## src/rtl/ship_gun.sv

```systemverilog
// ship_gun: player ship controller with a pool of N independent bullets.
// Ship motion, fire edge/auto-fire with cooldown, and bullet retirement on top edge or hit.
module ship_gun #(
    parameter int N_BULLETS = 4,
    parameter int H_SIZE    = 16,
    parameter int B_SIZE    = 4,
    parameter int IX        = 320,
    parameter int IY        = 400,
    parameter int D_WIDTH   = 640,
    parameter int D_HEIGHT  = 480,
    parameter int P_SPEED   = 2,
    parameter int B_SPEED   = 4,
    parameter int COOLDOWN  = 8
) (
    input  logic                    i_clk,
    input  logic                    i_rst_n,
    input  logic                    i_ani_stb,
    input  logic                    i_animate,
    input  logic                    i_paused,
    input  logic [7:0]              i_sw,
    input  logic                    i_auto,
    input  logic [N_BULLETS-1:0]    i_hit,
    output logic [11:0]             o_x1,
    output logic [11:0]             o_x2,
    output logic [11:0]             o_y1,
    output logic [11:0]             o_y2,
    output logic [12*N_BULLETS-1:0] o_bx1,
    output logic [12*N_BULLETS-1:0] o_bx2,
    output logic [12*N_BULLETS-1:0] o_by1,
    output logic [12*N_BULLETS-1:0] o_by2,
    output logic [N_BULLETS-1:0]    o_active,
    output logic                    o_fire,
    output logic [4:0]              o_free_cnt
);
    localparam int CW = $clog2(COOLDOWN + 2);
    localparam logic signed [12:0] X_MIN = 13'(H_SIZE);
    localparam logic signed [12:0] X_MAX = 13'(D_WIDTH - H_SIZE);
    localparam logic signed [12:0] Y_MAX = 13'(D_HEIGHT - H_SIZE);

    logic [11:0]          x, y;
    logic [11:0]          bx [N_BULLETS];
    logic [11:0]          by [N_BULLETS];
    logic [CW-1:0]        cooldown;
    logic                 fire_prev;
    logic                 tick, req, spawn;
    logic [4:0]           tgt;
    logic signed [12:0]   dx, dy, nx, ny;
    logic                 unused;

    assign unused = ^{i_sw[5], i_sw[3:2]};

    always_comb begin
        tick = i_animate & i_ani_stb & ~i_paused;
        req = tick & i_sw[4] & (~fire_prev | i_auto);
        spawn = req & (cooldown == '0) & ~&o_active;
        tgt = '0;
        for (int k = N_BULLETS - 1; k >= 0; k--)
            tgt = !o_active[k] ? 5'(k) : tgt;
        dx = (i_sw[0] ? 13'(P_SPEED) : 13'sd0) - (i_sw[7] ? 13'(P_SPEED) : 13'sd0);
        dy = (i_sw[1] ? 13'(P_SPEED) : 13'sd0) - (i_sw[6] ? 13'(P_SPEED) : 13'sd0);
        nx = $signed({1'b0, x}) + dx;
        ny = $signed({1'b0, y}) + dy;
        o_free_cnt = '0;
        for (int k = 0; k < N_BULLETS; k++)
            o_free_cnt = o_free_cnt + 5'(!o_active[k]);
    end

    always_ff @(posedge i_clk) begin
        if (!i_rst_n) begin
            x         <= 12'(IX);
            y         <= 12'(IY);
            o_active  <= '0;
            cooldown  <= '0;
            fire_prev <= 1'b1;
            o_fire    <= 1'b0;
            for (int k = 0; k < N_BULLETS; k++) begin
                bx[k] <= '0;
                by[k] <= '0;
            end
        end else begin
            o_fire   <= spawn;
            cooldown <= spawn ? CW'(COOLDOWN) : (tick && cooldown != '0) ? cooldown - CW'(1) : cooldown;
            if (tick) begin
                fire_prev <= i_sw[4];
                x <= nx < X_MIN ? 12'(X_MIN) : nx > X_MAX ? 12'(X_MAX) : 12'(nx);
                y <= ny < X_MIN ? 12'(X_MIN) : ny > Y_MAX ? 12'(Y_MAX) : 12'(ny);
            end
            // target slot is inactive, so a hit on it cannot override the spawn
            for (int k = 0; k < N_BULLETS; k++) begin
                if (spawn && tgt == 5'(k)) begin
                    o_active[k] <= 1'b1;
                    bx[k]       <= x;
                    by[k]       <= y - 12'(H_SIZE);
                end else if (o_active[k] && i_hit[k]) begin
                    o_active[k] <= 1'b0;
                end else if (tick && o_active[k]) begin
                    if (by[k] < 12'(B_SIZE + B_SPEED))
                        o_active[k] <= 1'b0;
                    else
                        by[k] <= by[k] - 12'(B_SPEED);
                end
            end
        end
    end

    assign o_x1 = x - 12'(H_SIZE);
    assign o_x2 = x + 12'(H_SIZE);
    assign o_y1 = y - 12'(H_SIZE);
    assign o_y2 = y + 12'(H_SIZE);

    for (genvar k = 0; k < N_BULLETS; k++) begin : g_edges
        assign o_bx1[12*k +: 12] = bx[k] - 12'(B_SIZE);
        assign o_bx2[12*k +: 12] = bx[k] + 12'(B_SIZE);
        assign o_by1[12*k +: 12] = by[k] - 12'(B_SIZE);
        assign o_by2[12*k +: 12] = by[k] + 12'(B_SIZE);
    end
endmodule
```

## config.mk

```make
export PLATFORM = asap7
export DESIGN_NAME = ship_gun
export DESIGN_NICKNAME = d
export VERILOG_FILES = /design/src/rtl/ship_gun.sv
export SDC_FILE = /design/constraint.sdc
export NUM_CORES = 1
export LEC_CHECK = 0
export ABC_AREA = 1
export BUFFER_PORTS_ARGS = -buffer_cell BUFx2_ASAP7_75t_R
export CORE_MARGIN = 1
export CORE_UTILIZATION = 50
export CORNER = BC
export DETAILED_ROUTE_END_ITERATION = 16
export PLACE_DENSITY_LB_ADDON = 0.08
export SLEW_MARGIN = 40
export SYNTH_ARGS = -nofsm -noshare
export SYNTH_HDL_FRONTEND = slang
export SYNTH_SLANG_ARGS = --single-unit
```

## constraint.sdc

```tcl
# times in ps, capacitances in fF
create_clock -name i_clk -period 229 [get_ports i_clk]
set_input_delay 22.9 -clock i_clk [delete_from_list [all_inputs] [get_ports i_clk]]
set_output_delay 22.9 -clock i_clk [all_outputs]
set_load 1 [all_outputs]
```

# Yosys cells after proc, flatten, opt, wreduce, memory -nomap -nowiden
# Memories as Yosys holds them, arrays and structs flattened.
# Cells that the tools add are included.
# Widths: inputs -> output; s select.
word_totals:
  memories: 2
  ff_bits: 34
  ramBits: 96
  input_bits: 18
memory_table:
  columns: ["memory", "depth", "width", "rd", "rd_ports_with_merged_regs", "write_ports", "line", "rtl"]
  rows:
  - ["bx", 4, 12, 4, 0, 4, "41", "logic [11:0] bx [N_BULLETS];"]
  - ["by", 4, 12, 4, 0, 4, "42", "logic [11:0] by [N_BULLETS];"]
classes:
  n_mux: 79
  eq_ne: 3
  n_bitwise: 22
  n_reduce_logical: 36
  addsub: 28
  n_lt_le_gt_ge: 8
ops:
  columns: ["op", "n"]
  rows:
  - ["$mux 12", 16]
  - ["$add 12x3->12 const B", 8]
  - ["$sub 12x3->12 const B", 8]
  - ["$mux 1", 53]
  - ["$lt 12x4->1 const B", 4]
  - ["$add 13x3->13", 2]
  - ["$lt 13x6->1 const B", 2]
  - ["$add 12x5->12 const B", 2]
  - ["$reduce_bool 3->1", 8]
  - ["$sub 12x5->12 const B", 2]
  - ["$mux 2", 8]
  - ["$gt 13x10->1 const B", 1]
  - ["$gt 13x11->1 const B", 1]
  - ["$logic_and 1x1->1", 13]
  - ["$or 1x1->1", 13]
  - ["$mux 4", 2]
  - ["$reduce_and 2->1", 4]
  - ["$and 1x1->1", 6]
  - ["$sub 2x2->3", 2]
  - ["$logic_not 1->1", 5]
  - ["$logic_not 5->1", 1]
  - ["$add 3x1->4", 1]
  - ["$eq 2x2->1 const B", 2]
  - ["$logic_not 4->1", 1]
  - ["other kinds (9)", 11]

# Longest topological paths before layout
# Gate-level depths: netlist (run 1).
logic_depth:
  word_depth: 12
  depth_mapped: 16
  depth_no_buf: 15

# Worst setup path before layout (run 1)
# OpenSTA, ideal clock, no wires.
synth_timing:
  path_type: "register -> register"
  start: "reg x[1]"
  end: "reg x[4]"
  stages_incl_launch_ff: 15
  arrival_time_ps: 251.2
  setup_slack_ps: -31.5
  cell_sequence: "DFFHQNx1 -> INVx2 -> NAND2x1 -> INVx1 -> FAx1 -> INVx1 -> NAND2x1 -> OAI21x1 -> NOR2x1 -> NOR2x1 -> NAND3x1 -> NAND2x1 -> AOI21x1 -> AND3x1 -> NOR2x1"
synth_via:
  elab_chain_cells: 4
  word_cells_on_any_way: 5
  cone_classes: "1 x add/sub; 2 x order compare; 2 x mux"
synth_lines:
  columns: ["element", "line", "rtl"]
  rows:
  - ["from (decl)", "40", "logic [11:0] x, y;"]
  - ["from (signal assigned)", "70", "x <= 12'(IX);"]
  - ["from (signal assigned)", "85", "x <= nx < X_MIN ? 12'(X_MIN) : nx > X_MAX ? 12'(X_MAX) : 12'(nx);"]
  - ["$add 13x3->13 *", "61", "nx = $signed({1'b0, x}) + dx;"]
  - ["$gt 13x11->1", "85", null]
  - ["$mux 12", "85", null]
  - ["$mux 12 *", "85", null]
# Mark *: on every way between the ends. The rest lies on a longest branch, timed or not.
# A chain may end at the register's enable or synchronous reset.

==> results of run 1 <==
-- sequential cells by signal, summed over array words and instances, names as in the netlist --
signal	cells
bx	36
by	46
cooldown	4
fire_prev	1
o_active	4
o_fire	1
x	9
y	8
-- per-layer routing --
| metal | wire length (um) | GRT usage, % | vias up |
|---|---|---|---|
| M1 | - | - | 4338 |
| M2 | 1220 | 26.7 | 5778 |
| M3 | 1540 | 23.5 | 604 |
| M4 | 331 | 3.14 | 153 |
| M5 | 116 | 2.84 | 0 |
| M6 | 0 | 0 | 0 |
| M7 | 0 | 0 | - |
-- synth_stat cells --
cell / instances / area share, %
OAI21x1_ASAP7_75t_R: 25 / 2.3
OAI22x1_ASAP7_75t_R: 2 / 0.23
XNOR2x2_ASAP7_75t_R: 10 / 1.2
OA21x2_ASAP7_75t_R: 16 / 1.3
INVx3_ASAP7_75t_R: 2 / 0.11
BUFx6f_ASAP7_75t_R: 4 / 0.45
AND5x1_ASAP7_75t_R: 4 / 0.36
NAND2x2_ASAP7_75t_R: 3 / 0.34
AND3x1_ASAP7_75t_R: 43 / 2.9
NOR3x1_ASAP7_75t_R: 3 / 0.37
XOR2x1_ASAP7_75t_R: 1 / 0.14
OA22x2_ASAP7_75t_R: 1 / 0.11
AOI211x1_ASAP7_75t_R: 2 / 0.27
INVx2_ASAP7_75t_R: 4 / 0.18
OA211x2_ASAP7_75t_R: 1 / 0.091
BUFx2_ASAP7_75t_R: 96 / 5.4
NOR2x1_ASAP7_75t_R: 106 / 7.2
INVx1_ASAP7_75t_R: 180 / 6.1
TIELOx1_ASAP7_75t_R: 1 / 0.034
AO22x1_ASAP7_75t_R: 43 / 4.4
AND4x1_ASAP7_75t_R: 6 / 0.48
XOR2x2_ASAP7_75t_R: 136 / 17
BUFx3_ASAP7_75t_R: 2 / 0.14
AOI21x1_ASAP7_75t_R: 38 / 3.4
AO32x1_ASAP7_75t_R: 4 / 0.36
AO21x1_ASAP7_75t_R: 37 / 2.5
FAx1_ASAP7_75t_R: 2 / 0.32
OR4x1_ASAP7_75t_R: 6 / 0.48
DFFHQNx1_ASAP7_75t_R: 109 / 25
AND2x2_ASAP7_75t_R: 61 / 4.1
NAND2x1_ASAP7_75t_R: 128 / 8.7
OR5x1_ASAP7_75t_R: 2 / 0.18
OR2x2_ASAP7_75t_R: 2 / 0.14
AO221x1_ASAP7_75t_R: 20 / 2.3
NAND3x1_ASAP7_75t_R: 14 / 1.7
-- path summary, 6_finish.rpt --
check,start,to,slack (ps)
max,by[0][15],o_by2[23],-32
min,i_hit[2],o_active[2],4
max reg2reg,x[1],x[5],-23
min reg2reg,by[0][0],by[0][0],47
-- area by class of cell --
type | instances | area [sq um]
multi-input cells | 716 | 86.7
fillers | 1410 | 74.5
repair buffers | 531 | 45.8
flip-flops and latches | 109 | 31.9
inverters | 186 | 8.59
well taps | 118 | 3.44
clock buffers | 11 | 1.47
clock inverters | 5 | 1.18
tie cells | 25 | 1.09
-- through the flow --
stage	hold WS, ps	setup TNS [ps]	power (W)	utilization (%)	area, sq um
floorplan	26.5	-257	0.00102	-	130
global placement	41.1	-423	0.00113	61.0	155
detailed placement	41.5	-458	0.00113	61.0	155
CTS	2.46	-1234	0.00159	68.2	174
global route	3.03	-2138	0.00165	70.7	180
finish	4.18	-1206	0.00161	70.7	180
-- cells by family (layout without fill, tap and decap cells) --
family                   Yosys count  after routing  share of synthesized area [%]
buffers and inverters            288            733                           12.4
AND/OR/NAND/NOR                  378            378                           27.0
AO/OA/AOI/OAI                    189            189                           17.2
XOR/XNOR                         147            147                           18.3
other                              1             25                         0.0340
adder cells (fa/ha/maj)            2              2                          0.317
flip-flops                       109            109                           24.7
-- what timing repair did --
action | CTS | global route
pin swaps | 67 | 71
gates resized for setup | 159 | 83
gates cloned | 1 | 0
hold buffers | 5 | 0
setup endpoints to repair | 107 | 123
setup buffers | 110 | 50
endpoints found under the hold margin | 5 | 0
-- power by group through the flow --
stage,Combinational [W],Sequential (W),Clock [W]
2_1_floorplan,0.000265,0.000757,0
3_3_place_gp,0.000370,0.000759,0
3_5_place_dp,0.000372,0.000758,0
4_1_cts,0.000401,0.000728,0.000464
5_1_grt,0.000439,0.000729,0.000485
6_report,0.000421,0.000729,0.000464
-- tightest hold or removal path, stage by stage --
cell                  delay, ps
BUFx2_ASAP7_75t_R            10
BUFx2_ASAP7_75t_R            14
AOI211x1_ASAP7_75t_R          7
AO21x1_ASAP7_75t_R           15
-- placed cells by master (no fill, tap or decap), types with 15 or more instances in the layout --
cell type	instances
BUFx3_ASAP7_75t_R	365
INVx1_ASAP7_75t_R	160
BUFx2_ASAP7_75t_R	141
XOR2x2_ASAP7_75t_R	136
DFFHQNx1_ASAP7_75t_R	101
NAND2x1_ASAP7_75t_R	96
NOR2x1_ASAP7_75t_R	94
AND2x2_ASAP7_75t_R	46
AO22x1_ASAP7_75t_R	43
AOI21x1_ASAP7_75t_R	38
AO21x1_ASAP7_75t_R	36
NAND2x2_ASAP7_75t_R	35
AND3x1_ASAP7_75t_R	28
OAI21x1_ASAP7_75t_R	25
TIELOx1_ASAP7_75t_R	25
BUFx6f_ASAP7_75t_R	23
INVx2_ASAP7_75t_R	21
AO221x1_ASAP7_75t_R	20
OA21x2_ASAP7_75t_R	16
AND2x4_ASAP7_75t_R	15
==> impl_results.md, run 1 <==
- Sequence of cells on the critical path: NOR2x1 -> AND2x2 -> NAND2x1 -> NOR2x1 -> AND3x4 -> NAND2x2 -> NOR2x1 -> XOR2x2 -> BUFx3
- Pwr Density: 8960 nW/um^2
- Violations in the final reports: setup timing
- IR Drop Worst-Case VDD: 3.96 mV
- TritonCTS clock tree: built
- Outcome: finished, violations left
- Global-route wire length before repair: 4890 um
- Vert. Die Dim: 18.1 um
- Total of buffers placed on input and output ports: 239
- Library cell contributing the largest single delay on the critical path: DFFHQNx1_ASAP7_75t_R
- TritonCTS Buffers: 9
- Avg Cell Area, Syn: 0.116 sq um
- Switching Share: 31.0%
- Buffer depth of the longest clock path: 2
- CP startpoint kind: flip-flop
- Library cell appearing most often on the critical path: NOR2x1_ASAP7_75t_R
- Clock latency of the later-clocked register in the worst-skew pair: 53 ps
- Sequential share of power: 45.2%
- Seq/Total Area, Yosys: 24.7%
- Initial core utilization: 50.6%
- Core outline area: 255 sq um
- Critical path's largest stage delay: 51 ps
- Worst-Margin Slew: 60.0 ps
- DRC: 0
- Number of cells traversed by the worst hold path: 4
- Number of different library cells in the post-synthesis netlist: 35
- Die area: 326 sq um
- Place WS: -34.5 ps
- Bufs and invs on worst path: 1
- Total leakage power: 155 nW
- Critical path class: reg -> out
- Unrepaired setup endpoints after global routing: true
- Period utilization: 114%
- Mapped cell area: 129 sq um
- Final cell count without fillers: 1701
- Final number of hold-violating endpoints: 0
- Relative contribution of the clock network to total power: 28.7%
- Drt wl/cell: 1.89 um
- Overall track demand over capacity in global routing: 11.6%
- Family with the most delay on the worst path: simple AND/OR/NAND/NOR gates
- H-Tree Level Count: 3
- CP Capture Type: output pin
- Share of total power in combinational logic: 26.1%
- WP depth: 9
- Pint: 0.00111 W
- Total detailed-routing wirelength: 3210 um
- Maximum number of pins on one net before global-route repair: 24
- Detailed Route Iter0 Violations: 200
- Layout-stage area growth over the synthesis result: 39.8%
- Count of synthesis-stage warnings from yosys: 1
- Routability Congestion: 0.557
- Rel. slew slack: 81.2%
- Number of search-and-repair iterations in the first detailed-routing pass: 4
- Clk Tree Root Cell: BUFx4_ASAP7_75t_R
- Die outline width: 18.1 um
- Psw: 0.000500 W
- Max Clk Rate: 3830 MHz
- Worst EP required: 206 ps
- Class of the most critical hold timing path: in -> reg
- Top Ports: 268
- Max-cap check violation count: 0
- Final nets: 1598
- Setup WS post-layout: -32.1 ps
- Remaining Overflow, GRT: 0
- Number of antenna diodes: 0
- Reg clk slew, reported paths: 26 ps
- Critical Path Fanout Max: 4
- Final number of max-transition violations: 0
- Number of storage elements in the synthesis netlist: 109
- Worst Reg2Reg Path Length in Cells: 15
- Min cycle time layout: 261 ps
- Share of final-layout standard cells stronger than drive strength 1: 55.4%
- Site Rows: 59
- Largest clock skew in the final design: 4.48 ps
- Post-DP HPWL: 2420 um
- Final setup violation count: 93
- Via count: 10.9k
- CTS sink count: 109
- Number of global-route vias before repair: 10.1k
- Placed insts: 1528
- Signal arrival time at the worst endpoint: 238 ps
- Post-route antenna net violation count: 0
- Via count normalized by instance count: 6.39
- Gate Count Post-Synth: 1114
(Power assumes the default switching activity.)
==> run 2: changes to the inputs <==
--- a/config.mk
+++ b/config.mk
@@ -12,6 +12,7 @@
 export CORNER = BC
 export DETAILED_ROUTE_END_ITERATION = 16
 export PLACE_DENSITY_LB_ADDON = 0.08
+export RECOVER_POWER = 25
 export SLEW_MARGIN = 40
 export SYNTH_ARGS = -nofsm -noshare
 export SYNTH_HDL_FRONTEND = slang
==> run 2 against run 1 <==
The run still ends with setup timing unresolved. Cell count unchanged. Count of clock-buffer cells in the layout unchanged. Final area about the same. Wire length hardly changed. Register-to-register slack is essentially flat.
==> impl_results.md, run 2 (same netlist as run 1, synthesis figures left out) <==
- Clock latency of the later-clocked register in the worst-skew pair: 53 ps
- Max-cap check violation count: 0
- Detailed Route Iter0 Violations: 210
- Max Clk Rate: 3840 MHz
- Final number of max-transition violations: 0
- CP Capture Type: output pin
- Top Ports: 268
- Remaining Overflow, GRT: 0
- Vert. Die Dim: 18.1 um
- Library cell appearing most often on the critical path: NOR2x1_ASAP7_75t_R
- Total negative slack for setup checks: -1223 ps
- Core outline area: 255 sq um
- CP startpoint kind: flip-flop
- TritonCTS Buffers: 9
- Die outline width: 18.1 um
- Critical path's largest stage delay: 51 ps
- Worst-Margin Slew: 59.8 ps
- Number of cells traversed by the worst hold path: 4
- Worst Reg2Reg Path Length in Cells: 15
- Violations in the final reports: setup timing
- Min cycle time layout: 261 ps
- IR Drop Worst-Case VDD: 3.96 mV
- Overall track demand over capacity in global routing: 11.6%
- CTS sink count: 109
- DRC: 0
- Sequence of cells on the critical path: NOR2x1 -> AND2x2 -> NAND2x1 -> NOR2x1 -> AND3x4 -> NAND2x2 -> NOR2x1 -> XOR2x2 -> BUFx3
- Regs by FF count: by (46), bx (36), x (9)
- Total leakage power: 154 nW
- Flip-flop count of the largest register, all copies and words added: 46
- H-Tree Level Count: 3
- Final setup violation count: 94
- Number of global-route vias before repair: 10.1k
- Clk Tree Root Cell: BUFx4_ASAP7_75t_R
- Initial core utilization: 50.6%
- TritonCTS clock tree: built
- Critical path class: reg -> out
- Worst EP required: 206 ps
- Total detailed-routing wirelength: 3210 um
- Outcome: finished, violations left
- Layout-stage area growth over the synthesis result: 39.7%
- Largest clock skew in the final design: 4.81 ps
- Rel. slew slack: 81.3%
- Die area: 326 sq um
- Pwr Density: 8960 nW/um^2
- Maximum number of pins on one net before global-route repair: 24
- Critical Path Fanout Max: 4
- Via count normalized by instance count: 6.39
- Number of search-and-repair iterations in the first detailed-routing pass: 4
- Class of the most critical hold timing path: in -> reg
- Library cell contributing the largest single delay on the critical path: DFFHQNx1_ASAP7_75t_R
- Post-DP HPWL: 2420 um
- Unrepaired setup endpoints after global routing: true
- Site Rows: 59
- Register-to-register path setup slack: -24 ps
- Top library cells by usage in the layout, fill and taps aside: BUFx3_ASAP7_75t_R (356), INVx1_ASAP7_75t_R (160), BUFx2_ASAP7_75t_R (150)
- Period utilization: 114%
- Number of antenna diodes: 0
- Post-route antenna net violation count: 0
- Drt wl/cell: 1.88 um
- Reg clk slew, reported paths: 26 ps
- Place WS: -34.5 ps
- Share of final-layout standard cells stronger than drive strength 1: 55.3%
- Placed insts: 1528
- Most flop-heavy register: by
- Final nets: 1598
- Buffer depth of the longest clock path: 2
- Final number of hold-violating endpoints: 0
- Routability Congestion: 0.557
- Final cell count without fillers: 1701
- Via count: 10.9k
- Global-route wire length before repair: 4890 um
- Commonest non-fill, non-tap cell in the layout: BUFx3_ASAP7_75t_R
- Signal arrival time at the worst endpoint: 238 ps
- Total of buffers placed on input and output ports: 239
- Setup WS post-layout: -31.5 ps
## run 2: cell types whose count changed in the layout (fill, tap and decap cells not counted)
cell | before | now
BUFx2_ASAP7_75t_R | 141 | 150
BUFx3_ASAP7_75t_R | 365 | 356
DFFHQNx1_ASAP7_75t_R | 101 | 102
DFFHQNx2_ASAP7_75t_R | 8 | 7
## run 2: through the flow
step	hold slack (ps)	util, %	power [W]	cell area, sq um
final	4.29	70.7	0.00161	180
after global routing	3.03	70.7	0.00165	180
after CTS	2.46	68.2	0.00159	174
after detailed placement	41.5	61.0	0.00113	155
after global placement	41.1	61.0	0.00113	155
after floorplan	26.5	-	0.00102	130
## run 2: timing repair
item | in CTS | in global routing
hold endpoints to repair | 5 | 0
gates resized for setup | 159 | 83
hold buffers | 5 | 0
cloned | 1 | 0
setup endpoints to repair | 107 | 123
setup buffers | 110 | 50
pin swaps | 67 | 71
## run 2: where the power goes
group / switching, W / internal (W)
sequential: 0.00000663 / 0.000722
clock: 0.000279 / 0.000185
combinational: 0.000214 / 0.000206
total: 0.000500 / 0.00111
## run 2: critical path, delay by kind of cell (launching register included)
family,cells,cell delay (ps)
simple gates,7,96
flops,1,51
xor+xnor,1,25
buf+inv,1,12
## run 2: layout make-up
| type | count | area [sq um] |
|---|---|---|
| repair buffers | 531 | 45.7 |
| fillers | 1416 | 74.6 |
| flip-flops and latches | 109 | 31.9 |
| multi-input cells | 716 | 86.7 |
| clock inverters | 5 | 1.18 |
| inverters | 186 | 8.59 |
| tie cells | 25 | 1.09 |
| well taps | 118 | 3.44 |
| clock buffers | 11 | 1.47 |
## run 2: final timing paths
path                  to       from
max            o_by2[23]  by[0][15]
min          o_active[2]   i_hit[2]
max reg2reg         x[5]       x[1]
min reg2reg     by[0][0]   by[0][0]
## run 2: layer usage
layer  vias to the layer above  routed length (um)  GRT usage [%]
M7                           -                   0              0
M6                           0                   0              0
M5                           0                 115           2.84
M4                         153                 326           3.14
M3                         598                1550           23.5
M2                        5783                1220           26.7
M1                        4338                   -              -
